`config.mk`:
```
export PLATFORM = asap7
export DESIGN_NAME = leg_solver
export DESIGN_NICKNAME = d
export VERILOG_FILES = /design/src/rtl/leg_solver.sv
export SDC_FILE = /design/constraint.sdc
export NUM_CORES = 1
export LEC_CHECK = 0
export ABC_CLOCK_PERIOD_IN_PS = 893
export BUFFER_PORTS_ARGS = -buffer_cell BUFx2_ASAP7_75t_R
export CORE_AREA = 1 1 21.6 21.8
export CORNER = BC
export DETAILED_ROUTE_END_ITERATION = 10
export DIE_AREA = 0 0 22.6 22.8
export HOLD_SLACK_MARGIN = 5.0
export PLACE_DENSITY = 0.5
export SETUP_SLACK_MARGIN = 50.0
export SLEW_MARGIN = 20
export SYNTH_ARGS = -nofsm -noshare
export SYNTH_HDL_FRONTEND = slang
export SYNTH_SLANG_ARGS = --single-unit
```
`constraint.sdc`:
```
# times in ps, capacitances in fF
create_clock -name clk -period 893 [get_ports clk]
set_input_delay 178.6 -clock clk [delete_from_list [all_inputs] [get_ports clk]]
set_output_delay 178.6 -clock clk [all_outputs]
set_load 2 [all_outputs]
```
`src/rtl/leg_solver.sv`:
```
// ---------------------------------------------------------------------------
// leg_solver
// Recovers the missing leg of a right triangle from its hypotenuse and one
// known leg: leg_b = floor(sqrt(hyp^2 - leg_a^2)).
// A single cycle squares and subtracts. A bit-serial restoring square root
// then resolves one result bit per cycle, MSB first.
//
// Ports
//   clk    : clock, all logic on the rising edge
//   rst_n  : synchronous active-low reset, overrides ena
//   ena    : clock enable, all state (including valid) holds while low
//   start  : request, accepted only in IDLE with ena high
//   hyp    : hypotenuse operand, captured on an accepted start
//   leg_a  : known leg operand, captured on an accepted start
//   leg_b  : recovered leg, updated together with valid
//   valid  : one-cycle pulse when leg_b/err are updated
//   err    : leg_a > hyp for the reported result
//   busy   : high whenever the FSM is not in IDLE
// ---------------------------------------------------------------------------
module leg_solver #(
  parameter int WIDTH = 8
) (
  input  logic             clk,
  input  logic             rst_n,
  input  logic             ena,
  input  logic             start,
  input  logic [WIDTH-1:0] hyp,
  input  logic [WIDTH-1:0] leg_a,
  output logic [WIDTH-1:0] leg_b,
  output logic             valid,
  output logic             err,
  output logic             busy
);

  localparam int KW = (WIDTH > 1) ? $clog2(WIDTH) : 1;

  typedef enum logic [1:0] {IDLE, SQUARE, ROOT, DONE} state_t;

  state_t               state, state_nxt;
  logic [WIDTH-1:0]     h_q, h_d;
  logic [WIDTH-1:0]     a_q, a_d;
  logic [WIDTH-1:0]     r_q, r_d;
  logic [2*WIDTH-1:0]   d_q, d_d;
  logic [KW-1:0]        k_q, k_d;
  logic                 errp_q, errp_d;
  logic [WIDTH-1:0]     leg_b_d;
  logic                 err_d;
  logic                 valid_d;

  logic [WIDTH-1:0]     trial;
  logic [2*WIDTH-1:0]   trial_sq;
  logic [2*WIDTH-1:0]   h_sq;
  logic [2*WIDTH-1:0]   a_sq;

  // Arithmetic helpers. The trial root sets the current bit k on top of
  // the bits already resolved; all squares are full 2*WIDTH wide.
  always_comb begin
    trial    = r_q | (WIDTH'(1) << k_q);
    trial_sq = {{WIDTH{1'b0}}, trial} * {{WIDTH{1'b0}}, trial};
    h_sq     = {{WIDTH{1'b0}}, h_q} * {{WIDTH{1'b0}}, h_q};
    a_sq     = {{WIDTH{1'b0}}, a_q} * {{WIDTH{1'b0}}, a_q};
  end

  assign busy = (state != IDLE);

  // Next-state and next-register logic. Everything defaults to holding;
  // valid defaults low so it is a single pulse once ena allows a step.
  always_comb begin
    state_nxt = state;
    h_d       = h_q;
    a_d       = a_q;
    r_d       = r_q;
    d_d       = d_q;
    k_d       = k_q;
    errp_d    = errp_q;
    leg_b_d   = leg_b;
    err_d     = err;
    valid_d   = 1'b0;

    case (state)
      IDLE: begin
        if (start) begin
          h_d       = hyp;
          a_d       = leg_a;
          state_nxt = SQUARE;
        end
      end

      SQUARE: begin
        r_d = '0;
        if (a_q > h_q) begin
          // Impossible triangle: skip the root entirely.
          errp_d    = 1'b1;
          state_nxt = DONE;
        end else begin
          // a <= h, so the difference cannot underflow.
          errp_d    = 1'b0;
          d_d       = h_sq - a_sq;
          k_d       = KW'(WIDTH - 1);
          state_nxt = ROOT;
        end
      end

      ROOT: begin
        // Keep the trial bit only if its square still fits under D.
        // Always runs all WIDTH iterations for fixed latency.
        if (trial_sq <= d_q) begin
          r_d = trial;
        end
        if (k_q == '0) begin
          state_nxt = DONE;
        end else begin
          k_d = k_q - KW'(1);
        end
      end

      DONE: begin
        leg_b_d   = r_q;
        err_d     = errp_q;
        valid_d   = 1'b1;
        state_nxt = IDLE;
      end

      default: begin
        state_nxt = IDLE;
      end
    endcase
  end

  // State register.
  always_ff @(posedge clk) begin
    if (!rst_n) begin
      state <= IDLE;
    end else if (ena) begin
      state <= state_nxt;
    end
  end

  // Datapath and output registers.
  always_ff @(posedge clk) begin
    if (!rst_n) begin
      h_q    <= '0;
      a_q    <= '0;
      r_q    <= '0;
      d_q    <= '0;
      k_q    <= '0;
      errp_q <= 1'b0;
      leg_b  <= '0;
      err    <= 1'b0;
      valid  <= 1'b0;
    end else if (ena) begin
      h_q    <= h_d;
      a_q    <= a_d;
      r_q    <= r_d;
      d_q    <= d_d;
      k_q    <= k_d;
      errp_q <= errp_d;
      leg_b  <= leg_b_d;
      err    <= err_d;
      valid  <= valid_d;
    end
  end

endmodule

```
Word-level counts from Yosys, hierarchy flattened
Index checks and enable logic that the tools add are counted.
Operators by class
  eq/ne operators: 8
  order comparisons: 2
  shift operators: 1
  multiply operators: 3
  bitwise operators: 2
  reductions and logical operators: 11
  add/subtract/negate cells: 2
  multiplexer cells: 11
Operator list (number)
  $mul 8x8->16: 3
  $le 16x16->1: 1
  $pmux 8 s2: 1
  $sub 16x16->16: 1
  $reduce_and 3->1: 4
  $ne 2x2->1 const B: 5
  $gt 8x8->1: 1
  $mux 8: 1
  $or 8x8->8: 1
  $pmux 2 s4: 1
  $shl 1x3->8 const A: 1
  $mux 3: 2
  $pmux 3 s2: 1
  $eq 2x2->1 const B: 2
  $mux 2: 2
  $reduce_and 2->1: 2
  $reduce_and 4->1: 1
  $reduce_bool 2->1: 2
  $logic_not 3->1: 1
  $mux 1: 3
  $sub 3x1->3 const B: 1
  $eq 2x1->1 const B: 1
  $logic_not 2->1: 1
  $not 1->1: 1
Storage, ports and cells
  output and inout port bits: 11
  input port bits: 20
  register bits: 56
  logic and storage cells: 50

Logic depth before layout (Yosys ltp)
Gate-level depths: netlist of the first run.
  depth in word-level cells: 6
  gate-level depth with buffers: 29
  mapped depth without buffers: 28

Worst setup path before layout of the first run
No wires, ideal clock.
  path type: reg-to-reg
  start point: register a_q[4]
  end point: register d_q[15]
  clock period less this slack: 678.9 ps
  data arrival time: 663.7 ps
  setup slack: 214.1 ps
  cell stages (with the launch flop): 27
  path through: DFFHQNx1 -> BUFx2 -> OR2x2 -> BUFx2 -> XNOR2x2 -> OR3x1 -> FAx1 -> XOR2x2 -> FAx1 -> INVx1 -> FAx1 -> MAJx2 -> MAJx2 -> MAJx2 -> MAJx2 -> INVx1 -> FAx1 -> INVx1 -> FAx1 -> MAJx2 -> MAJx2 -> OA21x2 -> OA21x2 -> OR3x1 -> OA21x2 -> XNOR2x2 -> OA211x2
Between the ends
  longest elaborated chain between the ends: 3
RTL lines
  start: declaration: line 41  | logic [WIDTH-1:0] a_q, a_d;
  start signal: assignment: line 143  | a_q <= '0;
  start signal: assignment: line 153  | a_q <= a_d;
  branches (longest 3 deep; another with $mul 8x8->16)
  end signal: assignment: line 145  | d_q <= '0;
  end signal: assignment: line 155  | d_q <= d_d;
  end: declaration: line 43  | logic [2*WIDTH-1:0] d_q, d_d;
Several ways; the timed one is not identified.
A chain may end at the register's enable or synchronous reset.

Worst setup path in the final report of the first run
  start point: register k_q[2]
  end point: register r_q[0]
Between the ends
  longest elaborated chain between the ends: 6
RTL lines
  start: declaration: line 44  | logic [KW-1:0] k_q, k_d;
  start signal: assignment: line 156  | k_q <= k_d;
  $shl 1x3->8 *: line 58  | trial = r_q | (WIDTH'(1) << k_q);
  $or 8x8->8 *: line 58
  $mul 8x8->16: line 59  | trial_sq = {{WIDTH{1'b0}}, trial} * {{WIDTH{1'b0}}, trial};
  $le 16x16->1: line 107  | if (trial_sq <= d_q) begin
  $ne 2x2->1 (no source line)
  $reduce_and 3->1 (no source line)
  end signal: assignment: line 154  | r_q <= r_d;
  end: declaration: line 42  | logic [WIDTH-1:0] r_q, r_d;
Every way passes the cells marked *; elsewhere a longest branch is shown, timed or not. The select of a mux whose other input is x is not followed.

==> flow_summary_export.csv, run 1 <==
group,metric,value,unit
worst_hold_path,whs_path_depth,2,
detailed_routing,wl,2500,µm
grt,grt_busiest_layer,"M2",
grt,grt_pass1_vias,7945,
pwr,p_switching,231,µW
final_layout,final_common_cell,"INVx1",
final_layout,area_delta_synth_final,2.46,%
worst_hold_path,hp-class,"flip-flop to flip-flop",
floorplanning,die_w,22.6,µm
sta,hold_viol,0,
final_layout,layout_common_cells,"INVx1, FAx1, NAND2x1, OA211x2, XNOR2x2",
detailed_routing,antenna_left,0,
grt,grt_pass1_wl,4060,µm
sta,worst_pin_slew,185,ps
pwr,clockPowerShare,0.134,
clocking,htree_levels,2,
floorplanning,dieHeight,22.8,µm
sta,tns,0,ps
clocking,path_clk_slew,26,ps
pwr,p_comb_frac,0.672,
final_layout,layout.nets,1109,
placement,dpl.hpwl,1940,µm
pwr,switching_share,0.390,
clocking,cts_tree,"built",
pwr,total_leakage_power,0.0882,µW
pwr,p_per_area,4770,mW/mm²
critical_path,reg2reg_slack,105,ps
grt,grt.m2_usage,0.147,
detailed_routing,drt_first_pass_iters,4,
floorplanning,start_util,0.287,
placement,place.gp.congestion,0.545,
synthesis,yosysWarnings,1,
floorplanning,io_pins,31,
pwr,seqPwrFrac,0.194,
synthesis,synth_seq_area_share,0.135,
outcome,status,"complete, no violations",
grt,grt_util_m3,0.123,
synthesis,synth_area_per_cell,0.116,µm²
worst_hold_path,holdCritStartpoint,"valid",
clocking,post_cts_resized,0,
final_layout,instances_no_fill,1166,
sta,slew_violations,0,
critical_path,endpoint_kind,"flip-flop",
floorplanning,rows,76,
clocking,cts_setup_buffers,0,
sta,period_needed,788,ps
critical_path,reg2reg_from,"k_q[2]",
synthesis,synth_fp_nets,1140,
detailed_routing,route.vias.total,8531,
detailed_routing,drc,0,
synthesis,yosys_register_bits,56,
sta,finClkSkew,3.81,ps
grt,grt_max_degree,58,
clocking,clockRootBuffer,"BUFx4",
synthesis,ys_types,42,
detailed_routing,detail_route.wl_per_cell,2.14,µm
critical_path,path_max_fanout,18,
clocking,cts_sinks,56,
clocking,hold_buffers,0,
clocking,clockBufferDepth,2,
floorplanning,core_area,422,µm²
clocking,insertion_delay,48,ps
final_layout,antenna_cells,0,
worst_hold_path,hold_end,"valid",
floorplanning,die_area,515,µm²
run,maxCapViolCount,0,
grt,gr-usage-all-layers,0.0587,
sta,fmax,1270,MHz
placement,dp_cells,1158,
sta,fin_crit_sh,0.882,
synthesis,synthCells,1044,
grt,overflow,0,
sta,relSlewSlack,0.422,
sta,rsz0062_at_grt,"false",
pwr,ir_drop,0.00158,V
critical_path,rr_endpoint,"r_q[0]",
pwr,internal-power,362,µW
placement,portBuffers,30,
synthesis,syn_area,121,µm²
detailed_routing,dr.first_iter.drc_count,248,
final_layout,final_layout_size_suffix_gt1_frac,0.375,
critical_path,rr_worst_depth,24,
critical_path,cp.arrival,828,ps
grt,use_m4,0.00445,
clocking,numCtsBuffers,5,
critical_path,crit_required,933,ps
critical_path,crit_type,"flip-flop to flip-flop",
detailed_routing,vias_per_cell,7.32,
critical_path,startpoint_type,"flip-flop",
sta,setup_violations,0,
==> critical path, stage by stage (launching register included) <==
cell and delay [ps]:
DFFHQNx1 75, INVx2 31, OA31x2 46, INVx3 26, AND2x2 27, XNOR2x2 22, XNOR2x2 26, FAx1 16
INVx1 14, FAx1 70, INVx1 14, FAx1 102, XOR2x2 43, NAND2x1 12, OAI21x1 30, AOI221x1 18
OR4x1 30, OR4x1 37, AOI22x1 16, MAJx2 19, OA31x2 20, OR4x1 12, OA22x2 25, OA211x2 23
AO32x1 18
==> metrics by stage <==
stage / utilization / instance area (µm²) / power [µW] / worst slack, ps / hold slack, ps
floorplan: - / 121 / 497 / 214 / 47.9
global placement: 0.291 / 123 / 519 / 114 / 49.5
detailed placement: 0.291 / 123 / 521 / 107 / 49.7
CTS: 0.294 / 124 / 598 / 107 / 50.8
global route: 0.294 / 124 / 619 / 69.5 / 53.7
finish: 0.294 / 124 / 593 / 105 / 50.9
==> routing by layer <==
metal,wire [µm],share of wire
M5,31,0.012
M7,0,0
M3,1290,0.52
M6,0,0
M4,106,0.042
M2,1070,0.43
==> layout make-up <==
type / count / area (µm²)
fillers: 1991 / 298
multi-input cells: 745 / 91.8
flip-flops and latches: 56 / 16.3
inverters: 167 / 7.36
well taps: 152 / 4.43
repair buffers: 38 / 2.89
clock buffers: 7 / 1.39
clock inverters: 1 / 0.102
==> cell families (layout without fill, tap and decap cells) <==
| group | after synthesis | count (layout) | synth area share |
|---|---|---|---|
| and+or+nand+nor | 304 | 304 | 0.225 |
| buffers and inverters | 243 | 213 | 0.109 |
| adders and majority gates | 109 | 109 | 0.164 |
| DFF | 56 | 56 | 0.135 |
| xor gates and xnor gates | 89 | 89 | 0.118 |
| AOI/OAI and AO/OA | 243 | 243 | 0.250 |
==> sequential cells by signal, summed over array words and instances (netlist names), 2 cells and up <==
register	count
k_q	3
d_q	16
leg_b	8
h_q	8
state	2
a_q	8
r_q	8
==> Yosys cell counts <==
| master | number | area share |
|---|---|---|
| NAND3x1 | 3 | 0.0040 |
| OAI21x1 | 14 | 0.013 |
| AND5x1 | 4 | 0.0038 |
| XNOR2x2 | 60 | 0.079 |
| AO221x1 | 7 | 0.0084 |
| FAx1 | 76 | 0.13 |
| AOI21x1 | 8 | 0.0077 |
| OR4x1 | 16 | 0.013 |
| OA33x2 | 2 | 0.0024 |
| MAJx2 | 33 | 0.036 |
| BUFx3 | 4 | 0.0029 |
| OA22x2 | 5 | 0.0060 |
| AOI211x1 | 3 | 0.0043 |
| BUFx2 | 69 | 0.041 |
| OR2x2 | 36 | 0.026 |
| AO31x2 | 4 | 0.0077 |
| BUFx6f | 3 | 0.0036 |
| INVx3 | 1 | 0.00060 |
| INVx1 | 164 | 0.059 |
| XNOR2x1 | 1 | 0.0014 |
| AOI221x1 | 18 | 0.030 |
| AO22x1 | 10 | 0.011 |
| OR3x1 | 48 | 0.035 |
| OR5x1 | 1 | 0.00096 |
| DFFHQNx1 | 56 | 0.13 |
| AND2x2 | 54 | 0.039 |
| NOR2x1 | 45 | 0.032 |
| AND3x1 | 21 | 0.015 |
| OA222x2 | 1 | 0.0014 |
| OA31x2 | 7 | 0.013 |
| AO21x1 | 51 | 0.037 |
| OA21x2 | 29 | 0.024 |
| NAND2x1 | 69 | 0.050 |
| AO32x1 | 9 | 0.0087 |
| AND4x1 | 6 | 0.0050 |
| OA211x2 | 69 | 0.066 |
| AO211x2 | 2 | 0.0038 |
| AO22x2 | 1 | 0.0012 |
| NOR3x1 | 1 | 0.0013 |
| INVx2 | 2 | 0.00096 |
| AOI22x1 | 3 | 0.0036 |
| XOR2x2 | 28 | 0.037 |
==> worst max-delay path by stage <==
stage | start | end | slack, ps | cells past startpoint
2_1_floorplan | a_q[4] | d_q[15] | 214 | 26
3_3_place_gp | k_q[2] | r_q[0] | 114 | 24
3_5_place_dp | k_q[2] | r_q[0] | 107 | 24
4_1_cts | k_q[2] | r_q[0] | 107 | 24
5_1_grt | k_q[2] | r_q[0] | 69 | 24
6_report | k_q[2] | r_q[0] | 105 | 24
==> power by group through the flow <==
stage / clock network, µW / registers (µW) / logic (µW)
floorplan: 0 / 110 / 387
global placement: 0 / 119 / 400
detailed placement: 0 / 119 / 402
CTS: 80.6 / 115 / 402
global route: 82.9 / 116 / 420
finish: 79.2 / 115 / 398
Power figures use the tool's default switching activity.
==> run 2, diff against run 1 <==
--- a/config.mk
+++ b/config.mk
@@ -7,12 +7,12 @@
 export LEC_CHECK = 0
 export ABC_CLOCK_PERIOD_IN_PS = 893
 export BUFFER_PORTS_ARGS = -buffer_cell BUFx2_ASAP7_75t_R
-export CORE_AREA = 1 1 21.6 21.8
+export CORE_AREA = 1 1 18.8 19
 export CORNER = BC
 export DETAILED_ROUTE_END_ITERATION = 10
-export DIE_AREA = 0 0 22.6 22.8
+export DIE_AREA = 0 0 19.8 20
 export HOLD_SLACK_MARGIN = 5.0
-export PLACE_DENSITY = 0.5
+export PLACE_DENSITY = 0.61
 export SETUP_SLACK_MARGIN = 50.0
 export SLEW_MARGIN = 20
 export SYNTH_ARGS = -nofsm -noshare
==> run 2 against run 1 <==
Highest routed layer unchanged. Setup slack worse by 2.3 ps. Largest power group unchanged. Clock power fell by 10%. Critical path type unchanged. Flip-flop and latch count unchanged. Hold slack worse by 0.70 ps.
==> flow_summary_export.csv, run 2 (synthesis gave the netlist of run 1 again) <==
group,metric,value,unit
floorplanning,rows,66,
grt,overflow,0,
grt,grt_max_degree,58,
sta,tns,0,ps
critical_path,reg2reg_slack,103,ps
floorplanning,io_pins,31,
sta,hold_ws,50.2,ps
final_layout,layout.nets,1107,
grt,grt_pass1_wl,3910,µm
sta,setup_ws,103,ps
critical_path,path_max_fanout,18,
critical_path,rr_worst_depth,24,
floorplanning,die_w,19.8,µm
clocking,clockBufferDepth,2,
clocking,cts_setup_buffers,0,
detailed_routing,route.vias.total,8602,
placement,place.gp.congestion,0.567,
critical_path,cp.arrival,829,ps
clocking,cts_tree,"built",
outcome,status,"complete, no violations",
clocking,hold_buffers,0,
sta,finClkSkew,4.00,ps
sta,hold_viol,0,
sta,relSlewSlack,0.314,
final_layout,instances_no_fill,1144,
placement,pre_cts_ws,111,ps
final_layout,area_delta_synth_final,1.65,%
clocking,path_clk_slew,25,ps
floorplanning,die_area,396,µm²
final_layout,fin_area,123,µm²
final_layout,final_common_cell,"INVx1",
sta,worst_pin_slew,220,ps
critical_path,startpoint_type,"flip-flop",
detailed_routing,dr.first_iter.drc_count,249,
critical_path,crit_required,932,ps
floorplanning,start_util,0.383,
critical_path,path_cells,"INVx2, OA31x2, INVx3, AND2x2, XNOR2x2, XNOR2x2, FAx1, INVx1, FAx1, INVx1, FAx1, XOR2x2, NAND2x1, OAI21x1, AOI221x1, OR4x1, OR4x1, AOI22x1, MAJx2, OA31x2, OR4x1, OA22x2, OA211x2, AO32x1",
final_layout,fillerInstances,1573,
detailed_routing,drt_first_pass_iters,4,
floorplanning,core_area,317,µm²
final_layout,final_layout_size_suffix_gt1_frac,0.374,
placement,dp_cells,1136,
detailed_routing,antenna_left,0,
placement,dpl.hpwl,1850,µm
clocking,post_cts_resized,0,
final_layout,antenna_cells,0,
critical_path,crit_type,"flip-flop to flip-flop",
critical_path,endpoint_kind,"flip-flop",
sta,period_needed,790,ps
detailed_routing,detail_route.wl_per_cell,2.10,µm
detailed_routing,drc,0,
sta,fin_crit_sh,0.885,
grt,grt_pass1_vias,7848,
grt,gr-usage-all-layers,0.0742,
critical_path,endpoint,"r_q[0]",
final_layout,largest_reg_flops,16,
clocking,cts_sinks,56,
critical_path,slowest_stage,"FAx1",
final_layout,layout_common_cells,"INVx1, FAx1, NAND2x1, OA211x2, XNOR2x2",
sta,rsz0062_at_grt,"false",
floorplanning,dieHeight,20,µm
critical_path,cp-startpoint,"k_q[2]",
run,maxCapViolCount,0,
pwr,p_per_area,4760,mW/mm²
critical_path,reg2reg_from,"k_q[2]",
sta,slew_violations,0,
detailed_routing,wl,2410,µm
clocking,htree_levels,2,
placement,portBuffers,30,
critical_path,rr_endpoint,"r_q[0]",
sta,setup_violations,0,
clocking,insertion_delay,48,ps
final_layout,regMostFlops,"d_q",
placement,place_area,122,µm²
pwr,total_leakage_power,0.0877,µW
worst_hold_path,hp-class,"flip-flop to flip-flop",
sta,fmax,1270,MHz
clocking,clockRootBuffer,"BUFx4",
detailed_routing,vias_per_cell,7.52,
pwr,ir_drop,0.00196,V
critical_path,cpPeakStageDelay,101,ps
clocking,numCtsBuffers,5,
==> run 2: cell types whose count changed in the layout (fill, tap and decap cells not counted), sizes merged <==
cell,delta
BUF,-2
==> run 2: final cells by class <==
class / instances / area (µm²) / area share
Clock buffer: 7 / 1.18 / 0.00958
Clock inverter: 1 / 0.0729 / 0.000591
Inverter: 167 / 7.36 / 0.0597
Multi-Input combinational cell: 745 / 91.8 / 0.745
Sequential cell: 56 / 16.3 / 0.132
Tap cell: 132 / 3.85 / 0.0312
Timing Repair Buffer: 36 / 2.71 / 0.0220
==> run 2: routing by layer <==
| metal | vias up | wire length [µm] | track usage |
|---|---|---|---|
| M7 | - | 0 | 0 |
| M6 | 0 | 0 | 0 |
| M5 | 0 | 35 | 0.0132 |
| M4 | 38 | 152 | 0.0100 |
| M3 | 372 | 1260 | 0.157 |
| M2 | 4932 | 952 | 0.177 |
| M1 | 3260 | - | - |
==> run 2: critical path, delay by kind of cell, from the launching register on <==
kind            cells  cell delay [ps]
buf+inv             4               83
compound gates      8              199
flops               1               75
simple gates        5              117
fa+ha+maj           4              207
xor+xnor            3               91
==> run 2: stage by stage <==
| stage | utilization | total power (µW) |
|---|---|---|
| finish | 0.390 | 587 |
| global route | 0.390 | 612 |
| CTS | 0.390 | 592 |
| detailed placement | 0.386 | 522 |
| global placement | 0.386 | 521 |
| floorplan | - | 497 |
==> run 2: power breakdown <==
group	internal [µW]	switching, µW
Combinational	216	185
Clock	36.7	34.7
Sequential	102	13.7
==> run 2: worst min path at each step <==
stage / start / endpoint / cells past startpoint
6_report: valid / valid / 2
5_1_grt: valid / valid / 2
4_1_cts: valid / valid / 2
3_5_place_dp: valid / valid / 2
3_3_place_gp: valid / valid / 2
2_1_floorplan: valid / valid / 2
==> run 3, diff against run 2 <==
--- a/config.mk
+++ b/config.mk
@@ -5,7 +5,7 @@
 export SDC_FILE = /design/constraint.sdc
 export NUM_CORES = 1
 export LEC_CHECK = 0
-export ABC_CLOCK_PERIOD_IN_PS = 893
+export ABC_CLOCK_PERIOD_IN_PS = 762
 export BUFFER_PORTS_ARGS = -buffer_cell BUFx2_ASAP7_75t_R
 export CORE_AREA = 1 1 18.8 19
 export CORNER = BC
==> constraint.sdc (replaced) <==
# times in ps, capacitances in fF
create_clock -name clk -period 762 [get_ports clk]
set_input_delay 152.4 -clock clk [delete_from_list [all_inputs] [get_ports clk]]
set_output_delay 152.4 -clock clk [all_outputs]
set_load 2 [all_outputs]
==> run 3 against run 2 <==
Flip-flop and latch count stayed put. Critical endpoint unchanged. Sequential share of layout area down 0.22 points. Cell area increased by 1.9%. Global-route usage is 0.26 points higher. Highest routed layer unchanged. Register-to-register slack lost 33 ps.
==> flow_summary_export.csv, run 3 (synthesis gave the netlist of run 1 again) <==
group,metric,value,unit
pwr,seqPwrFrac,0.191,
critical_path,endpoint_kind,"flip-flop",
detailed_routing,wl,2470,µm
pwr,total_leakage_power,0.0913,µW
detailed_routing,drc,0,
final_layout,area_delta_synth_final,3.56,%
detailed_routing,dr_wl_m3,1280,µm
clocking,cts_tree,"built",
final_layout,layout_common_cells,"INVx1, FAx1, NAND2x1, OA211x2, XNOR2x2",
pwr,switching_share,0.409,
pwr,ir_drop,0.00175,V
floorplanning,io_pins,31,
final_layout,antenna_cells,0,
worst_hold_path,hp-class,"flip-flop to flip-flop",
floorplanning,core_area,317,µm²
sta,hold_viol,0,
final_layout,fillerInstances,1574,
clocking,path_clk_slew,23,ps
sta,worst_pin_slew,216,ps
final_layout,fin_area,126,µm²
sta,fin_crit_sh,0.908,
placement,place.gp.congestion,0.549,
critical_path,path_max_fanout,12,
clocking,cts_sinks,56,
critical_path,cp.arrival,730,ps
placement,dp_cells,1161,
critical_path,crit_required,800,ps
detailed_routing,antenna_left,0,
placement,place_area,124,µm²
clocking,clockBufferDepth,2,
outcome,status,"complete, no violations",
floorplanning,die_area,396,µm²
placement,portBuffers,30,
final_layout,largest_reg_flops,16,
final_layout,final_layout_size_suffix_gt1_frac,0.395,
placement,dpl.hpwl,1950,µm
floorplanning,rows,66,
detailed_routing,wl_m4,156,µm
run,maxCapViolCount,0,
sta,finClkSkew,4.30,ps
pwr,p_per_area,5320,mW/mm²
sta,fmax,1450,MHz
clocking,hold_buffers,0,
final_layout,layout.nets,1140,
pwr,p_comb_frac,0.728,
floorplanning,dieHeight,20,µm
detailed_routing,wl_m2,1000,µm
detailed_routing,routed.top_layer,"M5",
detailed_routing,dr.first_iter.drc_count,248,
sta,tns,0,ps
clocking,numCtsBuffers,5,
final_layout,instances_no_fill,1176,
grt,overflow,0,
sta,rsz0062_at_grt,"true",
final_layout,final_util,0.397,
sta,hold_ws,49.9,ps
sta,slew_violations,0,
detailed_routing,route.vias.total,8698,
final_layout,regMostFlops,"d_q",
clocking,htree_levels,2,
pwr,clockPowerShare,0.081,
critical_path,crit_type,"flip-flop to flip-flop",
final_layout,register_area,16.4,µm²
detailed_routing,drt_first_pass_iters,4,
floorplanning,die_w,19.8,µm
grt,gr-usage-all-layers,0.0768,
sta,setup_violations,0,
grt,grt_pass1_wl,4040,µm
final_layout,final_common_cell,"INVx1",
pwr,p_switching,273,µW
sta,period_needed,692,ps
final_layout,multi_input_area,91.8,µm²
detailed_routing,detail_route.wl_per_cell,2.10,µm
critical_path,startpoint_type,"flip-flop",
pwr,internal-power,395,µW
grt,grt_max_degree,58,
sta,relSlewSlack,0.323,
floorplanning,start_util,0.383,
clocking,insertion_delay,47,ps
clocking,clockRootBuffer,"BUFx4",
grt,grt_pass1_vias,7972,
detailed_routing,vias_per_cell,7.40,
[run 3: cell types whose count changed in the layout (fill, tap and decap cells not counted)]
cell      change
BUFx3        +33
DFFHQNx1      -2
DFFHQNx2      +2
BUFx12        -1
BUFx24        -1
INVx3         +1
[run 3: metal layers]
metal / track usage / vias to the layer above
M1: - / 3322
M6: 0 / 0
M7: 0 / -
M4: 0.00836 / 27
M2: 0.192 / 5013
M5: 0.0116 / 0
M3: 0.158 / 336
[run 3: critical path, stage by stage (launching register included)]
cell and delay (ps):
DFFHQNx1 62, INVx2 28, AO31x2 33, AND2x2 23
XNOR2x2 23, XNOR2x2 26, FAx1 16, INVx1 13
FAx1 68, INVx1 15, FAx1 61, BUFx3 21
XOR2x2 28, NAND2x1 11, OAI21x1 30, AOI221x1 18
OR4x1 31, OR4x1 35, AOI22x1 14, MAJx2 19
OA31x2 22, OR4x1 13, OA22x2 25, OA211x2 23
AO32x1 18
[run 3: cell type report]
type | instances | share of cell area
Clock buffer | 5 | 0.00406
Multi-Input combinational cell | 745 | 0.731
Timing Repair Buffer | 69 | 0.0446
Clock inverter | 2 | 0.00116
Sequential cell | 56 | 0.130
Inverter | 167 | 0.0586
Tap cell | 132 | 0.0306
[run 3: repair_timing]
item                       in CTS  in global routing
resized for setup               0                  2
setup buffers                   0                  8
setup endpoints to repair       0                  9
[run 3: path summary, 6_finish.rpt]
| kind | start | depth (start not counted) | to | slack [ps] |
|---|---|---|---|---|
| worst max register to register | k_q[0] | 24 | r_q[0] | 70 |
| worst max-delay path | k_q[0] | 24 | r_q[0] | 70 |
| worst min-delay path | valid | 2 | valid | 50 |
| worst min register to register | valid | 2 | valid | 50 |
[run 3: stage by stage]
step	total power, µW	setup WS, ps
after floorplan	582	83.1
after global placement	616	62.2
after detailed placement	618	57.2
after CTS	670	57.7
after global routing	698	49.3
final	669	70.1
[run 3: power groups by stage]
stage | Combinational [µW] | Clock, µW | Sequential (µW)
floorplan | 453 | 0 | 129
global placement | 484 | 0 | 132
detailed placement | 486 | 0 | 132
CTS | 487 | 56.0 | 127
global route | 511 | 58.9 | 128
finish | 487 | 54.2 | 128
